==> src/rtl/alu_ctrl_pkg.sv <==
// Shared definitions for the ALU request arbiter: select codes, FSM states, flag bit positions.
package alu_ctrl_pkg;

    localparam logic [3:0] ALU_ADD  = 4'b0000;
    localparam logic [3:0] ALU_ADC  = 4'b0001;
    localparam logic [3:0] ALU_SUB  = 4'b0010;
    localparam logic [3:0] ALU_SBC  = 4'b0011;
    localparam logic [3:0] ALU_AND  = 4'b0100;
    localparam logic [3:0] ALU_OR   = 4'b0101;
    localparam logic [3:0] ALU_XOR  = 4'b0110;
    localparam logic [3:0] ALU_NOT  = 4'b0111;
    localparam logic [3:0] ALU_SHL  = 4'b1000;
    localparam logic [3:0] ALU_SHR  = 4'b1001;
    localparam logic [3:0] ALU_PASS = 4'b1010;

    // Bit positions inside the 4-bit {carry, sign, overflow, zero} flag word
    localparam int FLAG_C = 3;
    localparam int FLAG_S = 2;
    localparam int FLAG_V = 1;
    localparam int FLAG_Z = 0;

    typedef enum logic [1:0] {
        IDLE = 2'd0,
        EXEC = 2'd1,
        CAPT = 2'd2,
        RESP = 2'd3
    } state_t;

    function automatic logic [1:0] id_to_onehot(input logic id);
        return id ? 2'b10 : 2'b01;
    endfunction

endpackage

==> src/rtl/rr_arb2.sv <==
// Two-way round-robin arbiter; the pointer remembers the last granted requester.
module rr_arb2 (
    input  logic       clk,
    input  logic       rst_n,
    input  logic [1:0] req,
    input  logic       update,
    output logic [1:0] gnt
);

    logic last_q;

    always_comb begin
        gnt = 2'b00;
        case (req)
            2'b01:   gnt = 2'b01;
            2'b10:   gnt = 2'b10;
            2'b11:   gnt = last_q ? 2'b01 : 2'b10;
            default: gnt = 2'b00;
        endcase
    end

    // Reset points at requester 1 so requester 0 wins the first tie
    always_ff @(posedge clk or negedge rst_n) begin
        if (!rst_n) begin
            last_q <= 1'b1;
        end else if (update) begin
            last_q <= gnt[1];
        end
    end

endmodule

==> src/rtl/alu_arbiter.sv <==
// Shares one multi-cycle ALU between two requesters, one operation in flight at a time,
// with a private carry bit kept for each requester.
module alu_arbiter
    import alu_ctrl_pkg::*;
#(
    parameter int WIDTH   = 16,
    parameter int ALU_LAT = 1
) (
    input  logic             clk,
    input  logic             rst_n,
    input  logic [1:0]       rq_valid,
    output logic [1:0]       rq_ready,
    input  logic [WIDTH-1:0] rq0_a,
    input  logic [WIDTH-1:0] rq0_b,
    input  logic [3:0]       rq0_sel,
    input  logic [WIDTH-1:0] rq1_a,
    input  logic [WIDTH-1:0] rq1_b,
    input  logic [3:0]       rq1_sel,
    output logic [1:0]       rs_valid,
    input  logic [1:0]       rs_ready,
    output logic [WIDTH-1:0] rs_data,
    output logic [3:0]       rs_flags,
    output logic [WIDTH-1:0] alu_a,
    output logic [WIDTH-1:0] alu_b,
    output logic [3:0]       alu_sel,
    output logic             alu_cin,
    input  logic [WIDTH-1:0] alu_out,
    input  logic             alu_c,
    input  logic             alu_s,
    input  logic             alu_v,
    input  logic             alu_z
);

    localparam logic [2:0] CNT_LOAD = 3'(ALU_LAT - 1);

    state_t           state_q, state_d;
    logic [2:0]       cnt_q;
    logic [WIDTH-1:0] hold_a_q, hold_b_q;
    logic [3:0]       hold_sel_q;
    logic             hold_id_q;
    logic [1:0]       carry_q;
    logic [1:0]       gnt;
    logic             accept;

    rr_arb2 u_arb (
        .clk    (clk),
        .rst_n  (rst_n),
        .req    (rq_valid),
        .update (accept),
        .gnt    (gnt)
    );

    // rq_ready is gated by rst_n so nothing is offered while reset is held
    always_comb begin
        rq_ready = 2'b00;
        rs_valid = 2'b00;
        state_d  = state_q;
        if (rst_n && state_q == IDLE) begin
            rq_ready = gnt;
        end
        accept = |(rq_valid & rq_ready);
        case (state_q)
            IDLE: if (accept) state_d = EXEC;
            EXEC: if (cnt_q == 3'd0) state_d = CAPT;
            CAPT: state_d = RESP;
            RESP: begin
                rs_valid = id_to_onehot(hold_id_q);
                if (rs_ready[hold_id_q]) state_d = IDLE;
            end
            default: state_d = IDLE;
        endcase
    end

    always_ff @(posedge clk or negedge rst_n) begin
        if (!rst_n) begin
            state_q <= IDLE;
        end else begin
            state_q <= state_d;
        end
    end

    always_ff @(posedge clk or negedge rst_n) begin
        if (!rst_n) begin
            cnt_q      <= 3'd0;
            hold_a_q   <= '0;
            hold_b_q   <= '0;
            hold_sel_q <= 4'd0;
            hold_id_q  <= 1'b0;
            carry_q    <= 2'b00;
            rs_data    <= '0;
            rs_flags   <= 4'd0;
        end else begin
            if (accept) begin
                hold_a_q   <= gnt[1] ? rq1_a   : rq0_a;
                hold_b_q   <= gnt[1] ? rq1_b   : rq0_b;
                hold_sel_q <= gnt[1] ? rq1_sel : rq0_sel;
                hold_id_q  <= gnt[1];
                cnt_q      <= CNT_LOAD;
            end else if (state_q == EXEC && cnt_q != 3'd0) begin
                cnt_q <= cnt_q - 3'd1;
            end
            if (state_q == CAPT) begin
                rs_data            <= alu_out;
                rs_flags[FLAG_C]   <= alu_c;
                rs_flags[FLAG_S]   <= alu_s;
                rs_flags[FLAG_V]   <= alu_v;
                rs_flags[FLAG_Z]   <= alu_z;
                carry_q[hold_id_q] <= alu_c;
            end
        end
    end

    // Holding registers stay put until the next acceptance, which keeps the ALU inputs stable
    assign alu_a   = hold_a_q;
    assign alu_b   = hold_b_q;
    assign alu_sel = hold_sel_q;
    assign alu_cin = carry_q[hold_id_q];

endmodule

==> config.mk <==
export PLATFORM = ihp-sg13g2
export DESIGN_NAME = alu_arbiter
export DESIGN_NICKNAME = d
export VERILOG_FILES = /design/src/rtl/alu_ctrl_pkg.sv /design/src/rtl/rr_arb2.sv /design/src/rtl/alu_arbiter.sv
export SDC_FILE = /design/constraint.sdc
export NUM_CORES = 1
export LEC_CHECK = 0
export BUFFER_PORTS_ARGS = -buffer_cell sg13g2_buf_2
export CORE_MARGIN = 20
export CORE_UTILIZATION = 25
export DETAILED_ROUTE_END_ITERATION = 7
export GPL_TIMING_DRIVEN = 0
export PLACE_DENSITY = 0.52
export SYNTH_ARGS = -nofsm -noshare
export SYNTH_HDL_FRONTEND = slang
export SYNTH_SLANG_ARGS = --single-unit
==> constraint.sdc <==
create_clock -name clk -period 1.1 [get_ports clk]
set_input_delay 0.165 -clock clk [delete_from_list [all_inputs] [get_ports clk]]
set_output_delay 0.165 -clock clk [all_outputs]
set_load 0.005 [all_outputs]
Word-level counts from Yosys, hierarchy flattened
Cells that the tools add are included.
- register bits: 65
- output and inout port bits: 61
- logic and storage cells: 53
- $add $sub $neg: 1
- magnitude comparators: 2
- eq/ne operators: 9
- multiplexer cells: 21
- bitwise logic cells: 1
- reductions and logical operators: 9
- operators by type and width (kind ; number):
    two-way mux 16 bit ; 2
    two-way mux 2 bit ; 7
    == test 2 bit, second input constant ; 4
    one-hot mux 2 bit (4 select lines) ; 1
    two-way mux 3 bit ; 2
    != test 2 bit, second input constant ; 3
    one-hot mux 2 bit (3 select lines) ; 1
    two-way mux 1 bit ; 5
    == test 2 x 1 -> 1 bit, second input constant ; 2
    two-way mux 4 bit ; 1
    logical AND 1 bit ; 3
    logical NOT 3 bit ; 1
    AND reduction 3 bit ; 1
    nonzero test 3 bit ; 1
    subtractor 3 x 1 -> 3 bit, second input constant ; 1
    AND 2 bit ; 1
    bitwise mux 2 bit ; 1
    logical NOT 2 bit ; 1
    < comparator 1 x 2 -> 1 bit, second input constant ; 1
    nonzero test 2 bit ; 1
    OR reduction 2 bit ; 1
    demux 1 bit (select 1 bit) ; 1
    greater-or-equal comparator 1 bit, second input constant ; 1

Depth between registers and ports, before layout
Gate-level depths: netlist of the first run.
- depth in word-level cells: 7
- mapped depth: 7

Modules after synthesis
From an unflattened synthesis of the first run, not the netlist that was laid out.
- cell total of the unflattened synthesis: 208
- area total of the unflattened synthesis: 5423.2 sq um
- modules (own cells, without submodules) (module ; times used ; cells each ; area each (sq um) ; sequential area each (sq um)):
    alu_arbiter ; 1 ; 200 ; 5316.2 ; 3135.3
    rr_arb2 ; 1 ; 8 ; 107.0 ; 49.0

Least setup slack after synthesis of the first run
No wires, ideal clock.
- path type: reg2reg
- start: register state_q[1]
- end: register hold_a_q[0], in the netlist alu_a[0]
- setup time: 0.138 ns
- arrival: 0.804 ns
- path slack: 0.158 ns
- cell stages (with the launch flop): 8
- buffers on the path: 4
- clock period less this slack: 0.942 ns
- cells stage by stage: dfrbpq_1 > buf_4 > or2_1 > buf_4 > or2_1 > buf_4 > buf_4 > a221oi_1
- word-level cells in the longest chain between the ends: 5
- ends and longest elaborated chain (what ; line ; text):
    from (decl) ; alu_arbiter.sv:36 ; state_t state_q, state_d;
    from (signal assigned) ; alu_arbiter.sv:78 ; state_q <= state_d;
    logical NOT 2 bit ; alu_arbiter.sv:58 ; if (rst_n && state_q == IDLE) begin
    logical AND 1 bit ; alu_arbiter.sv:58 ;
    two-way mux 2 bit ; alu_arbiter.sv:58 ;
    AND 2 bit ; alu_arbiter.sv:61 ; accept = |(rq_valid & rq_ready);
    OR reduction 2 bit ; alu_arbiter.sv:61 ;
    to (signal assigned) ; alu_arbiter.sv:94 ; hold_a_q <= gnt[1] ? rq1_a : rq0_a;
    to (decl) ; alu_arbiter.sv:38 ; logic [WIDTH-1:0] hold_a_q, hold_b_q;
No other way between the ends.
A chain may end at the register's enable or synchronous reset.

Worst setup path in the final report of the first run
- start: register state_q[0]
- end: output rq_ready[0]
- word-level cells in the longest chain between the ends: 3
- ends and longest elaborated chain (what ; line ; text):
    logical NOT 2 bit ; alu_arbiter.sv:58 ;
    logical AND 1 bit ; alu_arbiter.sv:58 ;
    two-way mux 2 bit ; alu_arbiter.sv:58 ;
    to (decl) ; alu_arbiter.sv:12 ; output logic [1:0] rq_ready,
No other way between the ends.

==> results of run 1 <==
-- logic make-up after synthesis --
family	count (synthesis)	synth area share, %
AND/OR/NAND/NOR	135	21.57
buffers and inverters	86	10.34
flip-flops	65	52.14
AO/OA/AOI/OAI	44	8.824
multiplexers	24	7.130
-- worst max-delay path: cells and delay by family, from the launching register on --
family / cells / cell delay [ns]
buffers and inverters: 7 / 0.51
flip-flops: 1 / 0.19
AND/OR/NAND/NOR: 2 / 0.25
-- cells in the mapped netlist --
| cell | instances | area share (%) |
|---|---|---|
| dfrbpq_1 | 65 | 52 |
| inv_1 | 54 | 4.8 |
| nand4_1 | 27 | 4.8 |
| and2_1 | 26 | 3.9 |
| a221oi_1 | 25 | 5.9 |
| nand2b_1 | 25 | 3.7 |
| nor4_1 | 25 | 4.5 |
| mux2_1 | 24 | 7.1 |
| buf_1 | 19 | 2.3 |
| o21ai_1 | 16 | 2.4 |
| nand3_1 | 15 | 2.2 |
| buf_4 | 7 | 1.7 |
| or2_1 | 5 | 0.74 |
| nand2_1 | 4 | 0.48 |
| buf_2 | 3 | 0.45 |
| buf_8 | 3 | 1.2 |
| nor2_1 | 3 | 0.36 |
| a21oi_1 | 2 | 0.30 |
| nor2b_1 | 2 | 0.30 |
| a21o_1 | 1 | 0.21 |
| and3_1 | 1 | 0.21 |
| and4_1 | 1 | 0.24 |
| nor2_2 | 1 | 0.18 |
-- path summary, 6_finish.rpt --
kind	endpoint	slack, ns	cells after the start
max in group asynchronous	rs_data[9]$_DFFE_PN0P_	0.27	4
min in group asynchronous	alu_sel[2]$_DFFE_PN0P_	0.09	1
worst max register to register	alu_a[12]$_DFFE_PN0P_	-0.22	15
worst min-delay path	alu_b[15]$_DFFE_PN0P_	0.05	3
worst max-delay path	rq_ready[0]	-0.31	9
worst min register to register	alu_b[8]$_DFFE_PN0P_	0.30	2
-- registers in the layout, indices dropped and copies added, names as in the netlist --
register,cells
rs_flags,4
cnt_q,3
carry_q,2
alu_sel,4
alu_a,16
alu_b,16
rs_data,16
state_q,2
u_arb.last_q,1
hold_id_q,1
-- area by class of cell --
| type | instances | area, sq um | area share (%) |
|---|---|---|---|
| plain buffers | 30 | 502.6 | 5.087 |
| multi-input cells | 203 | 2399 | 24.28 |
| clock inverters | 15 | 81.65 | 0.8264 |
| repair buffers | 235 | 2664 | 26.96 |
| inverters | 54 | 295.7 | 2.994 |
| flip-flops and latches | 65 | 3188 | 32.27 |
| clock buffers | 17 | 749.3 | 7.585 |
-- power by group through the flow --
stage	sequential, uW	clock [uW]	combinational [uW]
3_3_place_gp	4970	0	2790
2_1_floorplan	4950	0	1440
5_1_grt	5060	3300	4490
3_5_place_dp	4980	0	2980
6_report	4980	3130	4120
4_1_cts	4980	3190	3760
-- routing by layer --
metal   global-route usage, %  up-vias  share of wire [%]
Metal3                  11.82       31                 49
Metal1                      -     1818                  -
Metal4                      0        0               0.67
Metal5                      0        -                  0
Metal2                  15.48     1577                 50
-- stage by stage --
stage                     area [sq um]  instances
final                             9879        619
after global routing              9879        619
after CTS                         9538        610
after detailed placement          7853        555
after global placement            7541        512
after floorplan                   6107        354
-- timing repair --
| item | 4_1_cts | 5_1_grt |
|---|---|---|
| resized for setup | 96 | 38 |
| setup buffers | 48 | 13 |
| pin swaps | 20 | 20 |
| hold endpoints to repair | 0 | 0 |
| setup endpoints to repair | 62 | 53 |
==> impl_metrics.yaml, run 1 <==
floorplan:
  die_w_um: 196.3
  n_tap_cell: 0
  fp.dieH_um: 196.3
  pin_count: 159
  start_util_pct: 25.89
  core_area_sq_um: 23590
  rows: 40
  dieArea_sq_um: 38530
route:
  drt_iter0_drc: 156
  via_count: 3426
  wl_metal4_um: 129
  wl_metal3_um: 9340
  firstDrtPassIters: 4
  vias_per_cell: 5.535
  drcViolationCount: 0
  wl_per_cell_um: 30.89
  ant_nets: 0
  wl_metal2_um: 9652
  drt-total-wl_um: 19120
pwr:
  p_clk_share_pct: 25.6
  ir_worst_vdd_v: 0.01378
  power_switching_share_pct: 23.58
  comb_power_share_pct: 33.7
  seqPwrFrac_pct: 40.7
  total_power_uw: 12220
  power_switching_uw: 2882
  power.leakage_uw: 0.9392
  powerDensity_nw_per_um2: 1237
  p_int_uw: 9340
placed_design:
  dp_hpwl_um: 15090
  gp_congestion: 0.5683
  io_buffers: 158
  pre_cts_ws_ns: -1.190
worst_setup_path:
  cp_common_cell: "buf_8"
  slowest_stage: "dfrbpq_2"
  required_ns: 0.94
  cp_data_arrival_time_ns: 1.25
  crit_type: "flop to output pin"
  cp_max_fo: 2
  startpoint: "state_q[0]$_DFFE_PN0P_"
  timing.rr.start: "state_q[0]$_DFFE_PN0P_"
  end_kind: "output pin"
  cpPeakStageDelay_ns: 0.19
  cp-start-kind: "flop"
  crit_chain: "buf_8 > buf_16 > nor2_2 > buf_8 > and4_1 > buf_8 > buf_16 > buf_16 > buf_8"
final_layout:
  utilization_pct: 41.88
  layout_commonest_cell: "buf_2"
  drive_gt1_share_pct: 39.42
  fillers: 1479
  area_growth_pct: 61.76
  layout.nets: 704
  final_cell_mix: "buf_2, inv_1, dfrbpq_1"
  antennaDiodeCount: 0
sta:
  whs_ns: 0.04767
  fin_crit_sh_pct: 128.4
  rsz0062_at_grt: "true"
  period_minus_slack_ns: 1.412
  final_hold_viol_count: 0
  setup_violations: 31
  worst_pin_slew_ns: 0.2611
  drv_fanout: 1
  setup_ws_ns: -0.3120
  finalSetupTns_ns: -4.446
  fin_skew_ns: 0.002672
  slew_headroom_pct: 89.59
  final-max-slew-violation-count: 0
  fmax_ghz: 0.7082
outcome:
  violations: "fanout limit, setup timing"
  status: "complete, but fails checks"
cts:
  insertion_delay_ns: 0.30
  cts.path.max_buffers: 2
  cts_tree: "built"
  clk_pin_slew_ns: 0.03
  ctsRootBufferMaster: "buf_8"
  htreeDepth: 4
  cts_hold_buf: 0
  clkSinkCount: 65
  numCtsBuffers: 17
worst_hold_path:
  hp-class: "input pin to flop"
  hold_path.startpoint: "rq0_b[15]"
synth:
  synth_area_sq_um: 6107
  synth_seq_area_share_pct: 52.14
  yosys_warnings: 1
  ys_types: 23
  syn_area_per_cell_sq_um: 17.25
  ys_seq_elements: 65
  synthesis.nets: 452
  syn_inst: 354
global_routing:
  grt_max_degree: 17
  grt-ovfl-total: 0
  grt_pass1_wl_um: 28790
  grt_usage_pct: 6.732
  grt_pass1_vias: 3858
  antenna_found_initial: 0
job:
  max-cap-violations: 0
Note: power is estimated with default switching activity, not from simulation.
==> run 2, diff against run 1 <==
--- a/config.mk
+++ b/config.mk
@@ -7,10 +7,10 @@
 export LEC_CHECK = 0
 export BUFFER_PORTS_ARGS = -buffer_cell sg13g2_buf_2
 export CORE_MARGIN = 20
-export CORE_UTILIZATION = 25
+export CORE_UTILIZATION = 49
 export DETAILED_ROUTE_END_ITERATION = 7
 export GPL_TIMING_DRIVEN = 0
-export PLACE_DENSITY = 0.52
+export PLACE_DENSITY = 0.88
 export SYNTH_ARGS = -nofsm -noshare
 export SYNTH_HDL_FRONTEND = slang
 export SYNTH_SLANG_ARGS = --single-unit
==> impl_metrics.yaml, run 2 (synthesized netlist as in run 1, its figures left out) <==
sta:
  final-max-slew-violation-count: 0
  whs_ns: 0.009906
  rsz0062_at_grt: "true"
  drv_fanout: 1
  fin_crit_sh_pct: 131.6
  fmax_ghz: 0.6908
  slew_headroom_pct: 89.49
  period_minus_slack_ns: 1.448
  worst_pin_slew_ns: 0.2636
  setup_ws_ns: -0.3476
  setup_violations: 42
  final_hold_viol_count: 0
  fin_skew_ns: 0.005410
route:
  vias_per_cell: 6.267
  drt-total-wl_um: 20120
  ant_nets: 0
  via_count: 3892
  wl_per_cell_um: 32.40
  wl_metal3_um: 8496
  drcViolationCount: 0
  drt_iter0_drc: 435
  wl_metal4_um: 1439
  wl_metal2_um: 10140
  firstDrtPassIters: 4
floorplan:
  fp.dieH_um: 151.6
  start_util_pct: 51.82
  die_w_um: 151.6
  pin_count: 159
  n_tap_cell: 0
  core_area_sq_um: 11790
  dieArea_sq_um: 22990
  rows: 28
final_layout:
  antennaDiodeCount: 0
  utilization_pct: 80.97
  layout.nets: 706
  drive_gt1_share_pct: 39.45
  layout_commonest_cell: "buf_2"
  final_cell_mix: "buf_2, inv_1, dfrbpq_1"
  area_growth_pct: 56.27
cts:
  htreeDepth: 4
  cts_tree: "built"
  cts.path.max_buffers: 2
  numCtsBuffers: 17
  ctsRootBufferMaster: "buf_4"
  insertion_delay_ns: 0.33
  clkSinkCount: 65
  clk_pin_slew_ns: 0.04
global_routing:
  grt_max_degree: 17
  grt_pass1_vias: 3800
  grt_pass1_wl_um: 28580
  antenna_found_initial: 0
  grt_usage_pct: 11.10
  grt-ovfl-total: 0
pwr:
  powerDensity_nw_per_um2: 1171
  power.leakage_uw: 0.2451
  ir_worst_vdd_v: 0.01470
job:
  max-cap-violations: 0
worst_setup_path:
  crit_type: "flop to output pin"
  cp_data_arrival_time_ns: 1.28
  cp_max_fo: 3
  end_kind: "output pin"
  required_ns: 0.94
  cp-start-kind: "flop"
placed_design:
  gp_congestion: 0.5880
  pre_cts_ws_ns: -1.219
  io_buffers: 158
  dp_hpwl_um: 13700
outcome:
  violations: "fanout limit, setup timing"
  status: "complete, but fails checks"
worst_hold_path:
  hp-class: "input pin to flop"
==> run 2: routing by layer <==
layer   track usage, %  part of all wire, %
Metal2           28.94                   50
Metal5               0                 0.20
Metal3           16.59                   42
Metal4          0.4145                  7.2
==> run 2: worst paths after layout <==
| path | startpoint | end | slack, ns | depth (start not counted) |
|---|---|---|---|---|
| max reg2reg | state_q[0]$_DFFE_PN0P_ | alu_a[4]$_DFFE_PN0P_ | -0.32 | 12 |
| min | rq0_b[14] | alu_b[14]$_DFFE_PN0P_ | 0.01 | 3 |
| min in group asynchronous | rst_n | u_arb.last_q$_DFFE_PN1P_ | 0.05 | 1 |
| max in group asynchronous | rst_n | rs_data[1]$_DFFE_PN0P_ | 0.55 | 3 |
| min reg2reg | alu_sel[3]$_DFFE_PN0P_ | alu_sel[3]$_DFFE_PN0P_ | 0.30 | 2 |
| max | state_q[0]$_DFFE_PN0P_ | rq_ready[0] | -0.35 | 8 |
==> run 2: timing repair <==
item / CTS / global route
hold buffers: 0 / 1
hold endpoints to repair: 0 / 1
setup endpoints to repair: 62 / 44
resized for setup: 100 / 40
pin swaps: 12 / 34
setup buffers: 22 / 22
==> run 2: report_power, final <==
group | internal, uW | switching, uW
combinational | 2530 | 1750
clock | 1140 | 743
sequential | 4620 | 394
==> run 2: area by class of cell <==
| type | instances | area, sq um |
|---|---|---|
| Buffer | 28 | 451.8 |
| Clock buffer | 17 | 391.9 |
| Clock inverter | 15 | 81.65 |
| Fill cell | 413 | 2243 |
| Inverter | 54 | 297.6 |
| Multi-Input combinational cell | 203 | 2364 |
| Sequential cell | 65 | 3188 |
| Timing Repair Buffer | 239 | 2769 |
==> run 2: stage by stage <==
| stage | total power [uW] | instances | setup TNS (ns) | instance area, sq um |
|---|---|---|---|---|
| floorplan | 6388 | 354 | 0 | 6107 |
| global placement | 7636 | 512 | -39.29 | 7541 |
| detailed placement | 7891 | 554 | -44.66 | 7845 |
| CTS | 10520 | 604 | -5.270 | 9096 |
| global route | 11630 | 621 | -9.365 | 9544 |
| finish | 11170 | 621 | -7.189 | 9544 |
==> run 2: worst max-delay path, stage by stage (launching register included) <==
cell and delay [ns]:
dfrbpq_2 0.19, buf_8 0.08, buf_16 0.07, nor2_2 0.11, and4_1 0.21, buf_8 0.10
buf_16 0.07, buf_16 0.06, buf_8 0.06
==> run 3, diff against run 2 <==
==> constraint.sdc (replaced) <==
create_clock -name clk -period 1.42 [get_ports clk]
set_input_delay 0.213 -clock clk [delete_from_list [all_inputs] [get_ports clk]]
set_output_delay 0.213 -clock clk [all_outputs]
set_load 0.005 [all_outputs]
==> impl_metrics.yaml, run 3 (synthesized netlist as in run 1, its figures left out) <==
global_routing:
  grt_pass1_vias: 3682
  grt_pass1_wl_um: 26550
  grt-ovfl-total: 0
  grt_max_degree: 17
  grt_usage_pct: 10.32
  antenna_found_initial: 0
sta:
  fmax_ghz: 0.7330
  worst_pin_slew_ns: 0.2654
  drv_fanout: 1
  fin_crit_sh_pct: 96.07
  fin_skew_ns: 0.006236
  setup_violations: 0
  rsz0062_at_grt: "true"
  slew_headroom_pct: 89.42
  final-max-slew-violation-count: 0
  period_minus_slack_ns: 1.364
  finalSetupTns_ns: 0
  final_hold_viol_count: 0
placed_design:
  gp_congestion: 0.5880
  placed_cell_area_sq_um: 7845
  io_buffers: 158
  dp_hpwl_um: 13700
worst_setup_path:
  cp_max_fo: 8
  startpoint: "rst_n"
  end_kind: "flop"
  required_ns: 1.61
  cp_data_arrival_time_ns: 1.55
  timing.rr.start: "state_q[0]$_DFFE_PN0P_"
  cp-start-kind: "input pin"
  crit_type: "input pin to flop"
floorplan:
  pin_count: 159
  core_area_sq_um: 11790
  start_util_pct: 51.82
  n_tap_cell: 0
  fp.dieH_um: 151.6
  die_w_um: 151.6
  rows: 28
  dieArea_sq_um: 22990
final_layout:
  layout.nets: 679
  antennaDiodeCount: 0
  layout_commonest_cell: "buf_2"
  seq_area_sq_um: 3188
  fillers: 524
  final_cell_mix: "buf_2, inv_1, dfrbpq_1"
  final_cell_area_sq_um: 8533
  utilization_pct: 72.40
  area_growth_pct: 39.72
  multi_input_area_sq_um: 2313
  drive_gt1_share_pct: 35.35
route:
  ant_nets: 0
  drt_iter0_drc: 358
  wl_per_cell_um: 29.39
  drcViolationCount: 0
  via_count: 3553
  vias_per_cell: 5.981
  firstDrtPassIters: 4
  drt-total-wl_um: 17460
outcome:
  violations: "fanout limit"
  status: "complete, but fails checks"
cts:
  cts_tree: "built"
  insertion_delay_ns: 0.33
  clkSinkCount: 65
  clk_pin_slew_ns: 0.03
  ctsRootBufferMaster: "buf_4"
  numCtsBuffers: 17
  htreeDepth: 4
  cts.path.max_buffers: 2
job:
  max-cap-violations: 0
worst_hold_path:
  hp-class: "input pin to flop"
  hold_path.startpoint: "rq0_b[15]"
pwr:
  ir_worst_vdd_v: 0.01543
  power.leakage_uw: 0.2724
  powerDensity_nw_per_um2: 899.7
run 3: path summary, 6_finish.rpt:
check,endpoint,slack (ns),cells after the start
setup / recovery,alu_a[1]$_DFFE_PN0P_,0.06,11
hold / removal,alu_b[15]$_DFFE_PN0P_,0.06,3
setup reg to reg,alu_a[1]$_DFFE_PN0P_,0.09,8
hold reg to reg,alu_b[15]$_DFFE_PN0P_,0.30,2
max in group asynchronous,rs_data[0]$_DFFE_PN0P_,0.83,3
min in group asynchronous,u_arb.last_q$_DFFE_PN1P_,0.10,1
run 3: power breakdown:
group	internal [uW]	switching, uW
logic	1280	1110
clock network	880	559
registers	3580	277
run 3: layer usage:
| metal | part of all wire [%] | wire [um] | global-route usage [%] | up-vias |
|---|---|---|---|---|
| Metal3 | 44 | 7637 | 15.80 | 165 |
| Metal4 | 6.3 | 1099 | 0 | 0 |
| Metal5 | 0 | 0 | 0 | - |
| Metal2 | 50 | 8719 | 26.83 | 1624 |
| Metal1 | - | - | - | 1764 |
run 3: area by class of cell:
cell class,count,share of cell area (%)
sequential,65,37.36
multi-input combinational,203,27.11
timing repair buffer,211,22.90
clock buffer,17,4.593
buffer,29,3.615
inverter,54,3.466
clock inverter,15,0.9568
run 3: worst max-delay path, stage by stage:
cell and delay [ns]:
buf_4 0.10, buf_8 0.08, buf_4 0.12, buf_4 0.11, buf_4 0.11, and4_1 0.18
buf_8 0.09, buf_2 0.13, buf_8 0.10, buf_1 0.17, a221oi_1 0.14
run 3: per-stage QoR:
step | setup WS, ns | std cells | total power, uW | hold WS [ns]
2_1_floorplan | 0.4470 | 354 | 4948 | 0.2787
3_3_place_gp | -0.5792 | 512 | 5915 | 0.2915
3_5_place_dp | -0.9949 | 554 | 6113 | 0.2933
4_1_cts | -0.01760 | 594 | 7701 | 0.04700
5_1_grt | -0.05160 | 594 | 8065 | 0.03117
6_report | 0.05581 | 594 | 7677 | 0.05555
run 3: repair_timing:
action | CTS | global route
setup buffers | 12 | 2
pin swaps | 3 | 2
setup endpoints to repair | 44 | 29
hold buffers | 0 | 0
gates resized for setup | 29 | 14
